### src/rtl/cpu_defs.sv
// Shared CPU definitions: datapath width, canonical NOP and the fetch-entry layout.
package cpu_defs;

  localparam int XLEN = 32;

  // addi x0, x0, 0 -- what decode sees whenever there is no valid fetch.
  localparam logic [XLEN-1:0] NOP_INST = 32'h0000_0013;

  // Occupancy encoding of the 2-entry fetch buffer.
  localparam logic [1:0] OCC_EMPTY = 2'd0;
  localparam logic [1:0] OCC_FULL  = 2'd2;

  // One buffered fetch: the PC and the instruction word read at it.
  typedef struct packed {
    logic [XLEN-1:0] pc;
    logic [XLEN-1:0] inst;
  } fetch_t;

  localparam int FETCH_W = $bits(fetch_t);

endpackage

### src/rtl/skid_fifo2.sv
// Two-entry in-order FIFO with 1-bit wrapping pointers and a flush that
// drops all contents. Entry data is never cleared; only the count decides
// what is visible.
module skid_fifo2 #(
  parameter int WIDTH = 64
) (
  input  logic             clk,
  input  logic             rst,
  input  logic             flush_i,
  input  logic             push_i,
  input  logic             pop_i,
  input  logic [WIDTH-1:0] wdata_i,
  output logic [WIDTH-1:0] rdata_o,
  output logic [1:0]       count_o
);

  logic [WIDTH-1:0] mem_q [2];
  logic             wr_ptr_q, wr_ptr_d;
  logic             rd_ptr_q, rd_ptr_d;
  logic [1:0]       count_q, count_d;
  logic             push_ok, pop_ok;

  // Guard against overflow/underflow even if the caller misbehaves.
  assign push_ok = push_i & (count_q != 2'd2);
  assign pop_ok  = pop_i  & (count_q != 2'd0);

  // Next-state for pointers and count; flush wins over push and pop.
  always_comb begin
    wr_ptr_d = wr_ptr_q;
    rd_ptr_d = rd_ptr_q;
    count_d  = count_q;
    if (flush_i) begin
      wr_ptr_d = 1'b0;
      rd_ptr_d = 1'b0;
      count_d  = 2'd0;
    end else begin
      if (push_ok) wr_ptr_d = ~wr_ptr_q;
      if (pop_ok)  rd_ptr_d = ~rd_ptr_q;
      case ({push_ok, pop_ok})
        2'b10:   count_d = count_q + 2'd1;
        2'b01:   count_d = count_q - 2'd1;
        default: count_d = count_q;
      endcase
    end
  end

  // Pointer/count registers; reset overrides everything.
  always_ff @(posedge clk) begin
    if (rst) begin
      wr_ptr_q <= 1'b0;
      rd_ptr_q <= 1'b0;
      count_q  <= 2'd0;
    end else begin
      wr_ptr_q <= wr_ptr_d;
      rd_ptr_q <= rd_ptr_d;
      count_q  <= count_d;
    end
  end

  // Entry storage, written only on an accepted push; no reset needed.
  always_ff @(posedge clk) begin
    if (!rst && !flush_i && push_ok) mem_q[wr_ptr_q] <= wdata_i;
  end

  assign rdata_o = mem_q[rd_ptr_q];
  assign count_o = count_q;

endmodule

### src/rtl/if_id_buf.sv
// IF/ID pipeline buffer: a 2-entry fetch FIFO between IROM fetch and decode.
// Adds branch flush, NOP substitution on empty and id_valid masking on top of
// the raw FIFO. if_ready depends only on registered occupancy so the PC stall
// path never loops through decode's ready.
module if_id_buf
  import cpu_defs::*;
(
  input  logic            clk,
  input  logic            rst,
  input  logic [XLEN-1:0] if_pc,
  input  logic [XLEN-1:0] if_inst,
  input  logic            if_valid,
  output logic            if_ready,
  output logic [XLEN-1:0] id_pc,
  output logic [XLEN-1:0] id_inst,
  output logic            id_valid,
  input  logic            id_ready,
  input  logic            flush,
  output logic [1:0]      occupancy
);

  fetch_t               wr_entry;
  fetch_t               head;
  logic [FETCH_W-1:0]   head_raw;
  logic [1:0]           count;
  logic                 push, pop;
  logic [XLEN-1:0]      last_pc_q;

  assign wr_entry = '{pc: if_pc, inst: if_inst};

  // Full blocks fetch even if decode pops this cycle; space shows next cycle.
  assign if_ready = (count != OCC_FULL) & ~rst;
  assign push     = if_valid & if_ready & ~flush;

  // A flushing cycle presents nothing to decode, so nothing is popped either.
  assign id_valid = (count != OCC_EMPTY) & ~flush & ~rst;
  assign pop      = id_valid & id_ready;

  skid_fifo2 #(
    .WIDTH (FETCH_W)
  ) u_fifo (
    .clk     (clk),
    .rst     (rst),
    .flush_i (flush),
    .push_i  (push),
    .pop_i   (pop),
    .wdata_i (wr_entry),
    .rdata_o (head_raw),
    .count_o (count)
  );

  assign head = fetch_t'(head_raw);

  // Remember the last PC shown to decode so id_pc holds across bubbles.
  always_ff @(posedge clk) begin
    if (rst)           last_pc_q <= '0;
    else if (id_valid) last_pc_q <= head.pc;
  end

  assign id_inst   = id_valid ? head.inst : NOP_INST;
  assign id_pc     = rst ? '0 : (id_valid ? head.pc : last_pc_q);
  assign occupancy = count;

endmodule

### config.mk
export PLATFORM = ihp-sg13g2
export DESIGN_NAME = if_id_buf
export DESIGN_NICKNAME = d
export VERILOG_FILES = /design/src/rtl/cpu_defs.sv /design/src/rtl/skid_fifo2.sv /design/src/rtl/if_id_buf.sv
export SDC_FILE = /design/constraint.sdc
export NUM_CORES = 1
export LEC_CHECK = 0
export ABC_AREA = 1
export BUFFER_PORTS_ARGS = -buffer_cell sg13g2_buf_4
export CELL_PAD_IN_SITES_DETAIL_PLACEMENT = 1
export CELL_PAD_IN_SITES_GLOBAL_PLACEMENT = 2
export CORE_MARGIN = 35
export CORE_UTILIZATION = 34
export CTS_BUF_LIST = sg13g2_buf_2
export CTS_CLUSTER_DIAMETER = 60
export DETAILED_ROUTE_END_ITERATION = 12
export GPL_ROUTABILITY_DRIVEN = 0
export GPL_TIMING_DRIVEN = 0
export PLACE_DENSITY_LB_ADDON = 0.1
export SYNTH_ARGS = -nofsm -noshare
export SYNTH_HDL_FRONTEND = slang
export SYNTH_SLANG_ARGS = --single-unit
export TNS_END_PERCENT = 50
### constraint.sdc
create_clock -name clk -period 1.75 [get_ports clk]
set_input_delay 0.525 -clock clk [delete_from_list [all_inputs] [get_ports clk]]
set_output_delay 0.525 -clock clk [all_outputs]
set_load 0.005 [all_outputs]
### ihp-sg13g2_excerpts/config.mk
# From ihp-sg13g2/config.mk (excerpt)
# A value set with ?= is a default, which the design's own settings replace.
export DONT_USE_CELLS += \
sg13g2_lgcp_1 \
sg13g2_sighold \
sg13g2_slgcp_1 \
sg13g2_dfrbp_2
export IO_PLACER_V ?= Metal2
export IO_PLACER_H ?= Metal3
export MIN_ROUTING_LAYER    ?= Metal2
export MAX_ROUTING_LAYER    ?= Metal5
### ihp-sg13g2_excerpts/tech.lef
# From ihp-sg13g2/lef/sg13g2_tech.lef (excerpt)
LAYER Metal2
  TYPE ROUTING ;
  DIRECTION VERTICAL ;
  PITCH 0.48 ;
  WIDTH 0.20 ;
END Metal2
LAYER Metal3
  TYPE ROUTING ;
  DIRECTION HORIZONTAL ;
  PITCH 0.42 ;
  WIDTH 0.20 ;
END Metal3
LAYER Metal4
  TYPE ROUTING ;
  DIRECTION VERTICAL ;
  PITCH 0.48 ;
  WIDTH 0.20 ;
END Metal4
LAYER Metal5
  TYPE ROUTING ;
  DIRECTION HORIZONTAL ;
  PITCH 0.42 ;
  WIDTH 0.20 ;
END Metal5
# From ihp-sg13g2/lef/sg13g2_stdcell.lef (excerpt)
SITE CoreSite
  CLASS CORE ;
  SIZE 0.48 BY 3.78 ;
END CoreSite
### ihp-sg13g2_excerpts/setRC.tcl
# From ihp-sg13g2/setRC.tcl (excerpt)
# kohm/um and pF/um, for estimates until the routed wires are extracted.
set_layer_rc -layer Metal2 -resistance 2.53519E-03 -capacitance 1.69121E-04
set_layer_rc -layer Metal3 -resistance 1.54329E-03 -capacitance 1.82832E-04
set_layer_rc -layer Metal4 -resistance 6.31424E-04 -capacitance 1.66454E-04
set_layer_rc -layer Metal5 -resistance 6.84051E-04 -capacitance 8.57431E-05
set_wire_rc -signal -resistance 2.07259E-03 -capacitance 1.73072E-04
set_wire_rc -clock -resistance 2.48603E-03 -capacitance 1.44812E-04
### ihp-sg13g2_excerpts/cells.lib
/* Excerpt of the cell library that the flow read, with its values unchanged. It holds, for a
   selection of cell families, the type with the most total area after synthesis. It also covers
   part of the worst setup path after layout. Delay tables are given for some arcs of that path, cut
   to the rows and columns near its slews and loads. Further tables are examples, with their first
   few index points only. Everything else is left out. */
/* ihp-sg13g2/lib/sg13g2_stdcell_typ_1p20V_25C.lib */
library (sg13g2_stdcell_typ_1p20V_25C) {
  delay_model : table_lookup;
  capacitive_load_unit (1,pf);
  leakage_power_unit : "1pW";
  time_unit : "1ns";
  voltage_unit : "1V";
  nom_temperature : 25;
  nom_voltage : 1.2;
  operating_conditions (sg13g2_stdcell_typ_1p20V_25C) {
    process : 1;
    temperature : 25;
    voltage : 1.2;
  }
  power_lut_template (POWER_7x7ds1) {
    variable_1 : input_transition_time;
    variable_2 : total_output_net_capacitance;
  }
  lu_table_template (TIMING_DELAY_7x7ds1) {
    variable_1 : input_net_transition;
    variable_2 : total_output_net_capacitance;
  }
  power_lut_template (passive_POWER_7x1ds1) {
    variable_1 : input_transition_time;
  }
  cell (sg13g2_a21oi_1) {
    area : 9.072;
    cell_leakage_power : 114.477;
    pin (Y) {
      direction : "output";
      function : "!((A1*A2)+B1)";
      internal_power () {
        related_pin : "B1";
        rise_power (POWER_7x7ds1) {
          index_1 ("0.0186, 0.0966, 0.174");
          index_2 ("0.001, 0.0234");
          values ( \
            "0.00220478, 0.00264468", \
            "0.00214634, 0.00240001", \
            "0.00229774, 0.00232475" \
          );
        }
      }
    }
    pin (A1) {
      direction : "input";
      capacitance : 0.00301392;
    }
    pin (A2) {
      direction : "input";
      capacitance : 0.00304949;
    }
    pin (B1) {
      direction : "input";
      capacitance : 0.00287829;
    }
  }
  cell (sg13g2_a21oi_2) {
    area : 14.5152;
    pin (Y) {
      direction : "output";
      function : "!((A1*A2)+B1)";
      timing () {
        related_pin : "A2";
        timing_sense : negative_unate;
        timing_type : combinational;
        cell_rise (TIMING_DELAY_7x7ds1) {
          index_1 ("0.0186, 0.0966");
          index_2 ("0.001, 0.0468, 0.078");
          values ( \
            "0.0509954, 0.185723, 0.276053", \
            "0.0785486, 0.218856, 0.309313" \
          );
        }
      }
    }
    pin (A1) {
      direction : "input";
      capacitance : 0.00581304;
    }
    pin (A2) {
      direction : "input";
      capacitance : 0.00608028;
    }
    pin (B1) {
      direction : "input";
      capacitance : 0.00564011;
    }
  }
  cell (sg13g2_dfrbpq_1) {
    area : 48.9888;
    cell_leakage_power : 510.516;
    pin (Q) {
      direction : "output";
      function : "IQ";
    }
    pin (CLK) {
      direction : "input";
      capacitance : 0.00276968;
      internal_power () {
        rise_power (passive_POWER_7x1ds1) {
          index_1 ("0.0186, 0.0966");
          values ( \
            "0.0110468, 0.0106605" \
          );
        }
      }
    }
    pin (D) {
      direction : "input";
      capacitance : 0.00141962;
    }
    pin (RESET_B) {
      direction : "input";
      capacitance : 0.00508666;
    }
    ff (IQ,IQN) {
      clear : "RESET_B'";
      clocked_on : "CLK";
      next_state : "D";
    }
  }
  cell (sg13g2_dfrbpq_2) {
    area : 50.8032;
    pin (Q) {
      direction : "output";
      function : "IQ";
      timing () {
        related_pin : "CLK";
        timing_sense : non_unate;
        timing_type : rising_edge;
        cell_rise (TIMING_DELAY_7x7ds1) {
          index_1 ("0.0186, 0.0966");
          index_2 ("0.001, 0.0468, 0.078");
          values ( \
            "0.167479, 0.239245, 0.282804", \
            "0.205028, 0.276785, 0.320311" \
          );
        }
      }
    }
    pin (CLK) {
      direction : "input";
      capacitance : 0.00277906;
    }
    pin (D) {
      direction : "input";
      capacitance : 0.00142328;
    }
    pin (RESET_B) {
      direction : "input";
      capacitance : 0.00513072;
    }
    ff (IQ,IQN) {
      clear : "RESET_B'";
      clocked_on : "CLK";
      next_state : "D";
    }
  }
  cell (sg13g2_nand2_1) {
    area : 7.2576;
    cell_leakage_power : 81.2456;
    pin (Y) {
      direction : "output";
      function : "!(A*B)";
    }
    pin (A) {
      direction : "input";
      capacitance : 0.00288593;
    }
    pin (B) {
      direction : "input";
      capacitance : 0.00297812;
    }
  }
  cell (sg13g2_nand2_2) {
    area : 10.8864;
    pin (Y) {
      direction : "output";
      function : "!(A*B)";
      timing () {
        related_pin : "A";
        timing_sense : negative_unate;
        timing_type : combinational;
        cell_fall (TIMING_DELAY_7x7ds1) {
          index_1 ("0.0186, 0.0966");
          index_2 ("0.001, 0.0468");
          values ( \
            "0.027759, 0.128487", \
            "0.0486642, 0.169885" \
          );
        }
      }
    }
    pin (A) {
      direction : "input";
      capacitance : 0.00559162;
    }
    pin (B) {
      direction : "input";
      capacitance : 0.00571313;
    }
  }
  cell (sg13g2_nor2_1) {
    area : 7.2576;
    cell_leakage_power : 82.9235;
    pin (Y) {
      direction : "output";
      function : "!(A+B)";
    }
    pin (A) {
      direction : "input";
      capacitance : 0.00304068;
    }
    pin (B) {
      direction : "input";
      capacitance : 0.00291906;
    }
  }
  cell (sg13g2_nor2_2) {
    area : 10.8864;
    pin (Y) {
      direction : "output";
      function : "!(A+B)";
      timing () {
        related_pin : "B";
        timing_sense : negative_unate;
        timing_type : combinational;
        cell_fall (TIMING_DELAY_7x7ds1) {
          index_1 ("0.0186, 0.0966");
          index_2 ("0.001, 0.0234");
          values ( \
            "0.0197571, 0.0476104", \
            "0.0386333, 0.0870498" \
          );
        }
      }
    }
    pin (A) {
      direction : "input";
      capacitance : 0.00580332;
    }
    pin (B) {
      direction : "input";
      capacitance : 0.00560432;
    }
  }
}
# == Use of the excerpt's cells after synthesis ==
# synth_cell_usage
cell,n,area_um2
dfrbpq_1,165,8083.2
a21oi_1,162,1469.7
nor2_1,130,943.5
nand2_1,107,776.6
nor2_2,2,21.8
nand2_2,1,10.9
types not in the excerpt (13),267,2317.0
all cells,834,13622.5

# == Worst setup path after layout, arc by arc ==
# Extracted parasitics: loads include the wires, and delays are computed at the effective capacitance, not at the whole load.
# layout_launch
kind,register -> output
launch_clk_at_ns,0.4544
# layout_path_arcs
cell,pins,edge_in_out,input_wire_delay_ns,in_slew_ns,load_pF,cell_delay_ns
dfrbpq_2,CLK to Q,rise to rise,0.0000,0.0784,0.0116,0.2129
inv_2,A to Y,rise to fall,0.0002,0.0376,0.0102,0.0336
nand2_2,B to Y,fall to rise,0.0001,0.0240,0.0091,0.0381
nand2_2,A to Y,rise to fall,0.0000,0.0318,0.0101,0.0519
buf_8,A to X,fall to fall,0.0001,0.0454,0.0467,0.0909
buf_16,A to X,fall to fall,0.0028,0.0331,0.0228,0.0738
buf_16,A to X,fall to fall,0.0004,0.0207,0.0764,0.0768
buf_16,A to X,fall to fall,0.0024,0.0295,0.0269,0.0729
buf_16,A to X,fall to fall,0.0005,0.0213,0.0332,0.0701
a21oi_2,A2 to Y,fall to rise,0.0003,0.0220,0.0169,0.0990
nor2_2,B to Y,rise to fall,0.0005,0.0951,0.0133,0.0646
buf_2,A to X,fall to fall,0.0003,0.0431,0.0123,0.0876
buf_8,A to X,fall to fall,0.0002,0.0316,0.0130,0.0735
# layout_path_end
t_arrival_ns,1.5083
required_ns,1.2250
slack_ns,-0.2833

==> run metrics <==
fmax=492 MHz; leakage power total=1210 nW; GRT Total Usage=7.00%; share of cells above drive strength 1=31.8%; Area growth syn-to-layout=52.7%; DP Area=17200 um^2; Post-DRT Antenna Nets=0; TritonCTS Buffers=49; CP max-delay cell=dfrbpq_2; Vias=between 6000 and 7000; Worst Setup SP=u_fifo.count_o[1]$_SDFFE_PP0P_; Antenna diodes=0; CTS root buffer=buf_2; clock sinks=165; NetSw=~1.5 mW; minimum clock period=~2000 ps; Worst path depth=12; internal power=6.62 mW; Worst-Skew Late Latency=450 ps; 1st-pass router iterations=4; final WL=37900 um; Tightest Pin Transition=310 ps; switching share of power=a little under a fifth; Yosys reg bits=165; Clock power frac=18.4%; Mapped Cells=834; final setup fails=65; drt drc=0; synth top area cells=dfrbpq_1 59%, a21oi_1 11%, nor2_1 6.9%; grt ovf=0; first-pass GRT wire length=57700 um; HP Class=input port to flip-flop; Max-Cap Viols=0; RSZ-0062 raised after global routing=true; DPL Wire Length=28300 um; max-fanout violation count=1; Comb power frac=approximately 9%; Worst path top cell family by delay=buffers and inverters; wire length on Metal2=between 20000 and 25000 um; die height=270 um; Seq/Total Area, Yosys=59.3%; H-tree depth=5; Slew Viols, Final=0; failing checks=fanout limit, setup timing; top cell type's share of synthesized area=59.3%; Max stage delay on crit path=210 ps; Metal3 WL=16700 um; worst rel slew slack=87.6%; Netlist Area Pre-Place=~14000 um^2; vias in the first global route=7683; status=finished with violations; worst reg2reg path startpoint=u_fifo.count_o[1]$_SDFFE_PP0P_; Netlist cell types=19; end of the critical path=id_pc[0]; r2r endpoint=last_pc_q[10]$_DFF_P_; clock-pin slew on the worst setup and hold paths=approximately 80 ps; Reg2Reg Depth=19; number of DRC markers in iteration 0=just over 200; Vias per Instance=4.99; Fin. Hold Viols=0; final instance area=20800 um^2; kind of critical path=flip-flop to output pin; Critical Path Most Common Cell=buf_16; DR WL/cell=28.4 um; tap cells=0; final core occ=53.0%; num rows=52; CTS tree=built; worst path arrival time=1510 ps; die footprint=73000 um^2; fin nets=1401; Yosys warning count=1; reg-to-reg setup timing slack=130 ps; Core Box Area=39200 um^2; I/O pin count=about 140; buffer and inverter count on the worst path=8; Clock Tree Buf Depth=3; Port-buffer cells=135; largest net degree at the start of global routing=17; Setup Skew=19.5 ps; Initial Utilization=a little over a third; syn_area_per_cell=16.3 um^2; critical path peak fanout=6; initial antenna violation count=0; overall die width=270 um; Max VDD drop=6.06 mV; critical-path cell list=inv_2 > nand2_2 > nand2_2 > buf_8 > buf_16 > buf_16 > buf_16 > buf_16 > a21oi_2 > nor2_2 > buf_2 > buf_8; fill cell count=~2600; Req. time, crit path=1220 ps; Synth area leader=dfrbpq_1; Metal4 WL=816 um; pre-CTS setup slack=-833 ps; power per cell area=slightly below 400 nW/um^2; Sequential Power Share=72.6%; Setup WS post-layout=-283 ps; Setup crit end kind=output pin; Setup crit start kind=flip-flop; period utilisation layout=116%
metrics by stage:
step | hold WS, ps | TNS [ps] | total power [mW] | std cells
floorplan | 266 | 0 | 6.34 | 998
global placement | 276 | -37470 | 6.55 | 1133
detailed placement | 279 | -94120 | 6.59 | 1188
CTS | 209 | -14740 | 8.08 | 1358
global route | 164 | -25010 | 8.40 | 1335
finish | 243 | -13750 | 8.07 | 1335
synth_stat cells, drive strengths merged:
cell type  count
o21ai         64
nand3          4
dfrbpq       165
nand2        108
nor2         132
a21oi        162
nand4          1
nor3           3
tiehi          1
nand2b        29
nor2b         38
buf           56
inv           71
cells in the final DEF (no fill, tap or decap):
cell type	instances
dfrbpq_2	3
tiehi	165
nand2_1	97
nor2b_1	32
nor2_2	55
buf_1	105
nor2_1	77
inv_1	73
nor2b_2	6
nand2b_1	29
a21oi_2	63
buf_2	77
buf_8	72
a21oi_1	99
nor3_2	1
inv_2	1
nand3_1	4
buf_16	29
inv_4	2
nor3_1	2
dfrbpq_1	162
buf_4	105
o21ai_1	64
nand4_1	1
nand2_2	11
worst min-delay path by stage:
stage / startpoint / endpoint / slack, ps / cells past startpoint
3_3_place_gp: u_fifo.mem_q[0][59]$_DFFE_PP_ / u_fifo.mem_q[0][59]$_DFFE_PP_ / 280 / 2
3_5_place_dp: u_fifo.mem_q[0][50]$_DFFE_PP_ / u_fifo.mem_q[0][50]$_DFFE_PP_ / 280 / 2
6_report: if_pc[17] / u_fifo.mem_q[1][49]$_DFFE_PP_ / 240 / 3
4_1_cts: if_pc[17] / u_fifo.mem_q[1][49]$_DFFE_PP_ / 210 / 3
5_1_grt: if_pc[21] / u_fifo.mem_q[1][53]$_DFFE_PP_ / 160 / 3
2_1_floorplan: u_fifo.mem_q[0][0]$_DFFE_PP_ / u_fifo.mem_q[0][0]$_DFFE_PP_ / 270 / 2
area by class of cell:
| class | count | area [um^2] | share of cell area, % |
|---|---|---|---|
| Clock inverter | 5 | 27.2 | 0.131 |
| Tie cell | 165 | 1200 | 5.76 |
| Clock buffer | 49 | 445 | 2.14 |
| Inverter | 71 | 399 | 1.92 |
| Timing Repair Buffer | 284 | 4350 | 20.9 |
| Multi-Input combinational cell | 541 | 5090 | 24.5 |
| Sequential cell | 165 | 8090 | 38.9 |
| Buffer | 55 | 1210 | 5.80 |
metal layers:
metal	vias up	share of wire (%)	global-route usage (%)
Metal1	3634	-	-
Metal2	2973	54	17.4
Metal3	59	44	11.0
Metal4	0	2.2	0.256
Metal5	-	0	0
registers in the layout, indices dropped and copies added, names as in the netlist, named ones only:
name and count:
u_fifo.count_o 2, u_fifo.mem_q 128, u_fifo.rd_ptr_q 1, last_pc_q 32
u_fifo.wr_ptr_q 1
worst register-to-register path, delay by kind of cell, from the launching register on:
kind,cells,stage delay [ps]
buffers and inverters,14,1010
AOI/OAI and AO/OA,1,40
DFF,1,210
and+or+nand+nor,4,250
power groups by stage:
stage / sequential [mW] / clock (mW) / combinational, mW
3_5_place_dp: 5.94 / 0 / 0.643
5_1_grt: 5.88 / 1.69 / 0.833
6_report: 5.86 / 1.48 / 0.730
4_1_cts: 5.85 / 1.52 / 0.704
3_3_place_gp: 5.93 / 0 / 0.614
2_1_floorplan: 5.90 / 0 / 0.438
kinds of logic after synthesis:
kind of cell,share of synthesized area [%]
and+or+nand+nor,17.9
AOI/OAI and AO/OA,15.1
DFF,59.3
buffers and inverters,7.66
other,0.0533
repair_timing:
item	in CTS	in global routing
resized for setup	290	67
hold buffers	0	0
pin swaps	34	18
endpoints found under the setup margin	112	153
setup buffers	116	33
No activity file was read; power rests on OpenSTA's default activity.
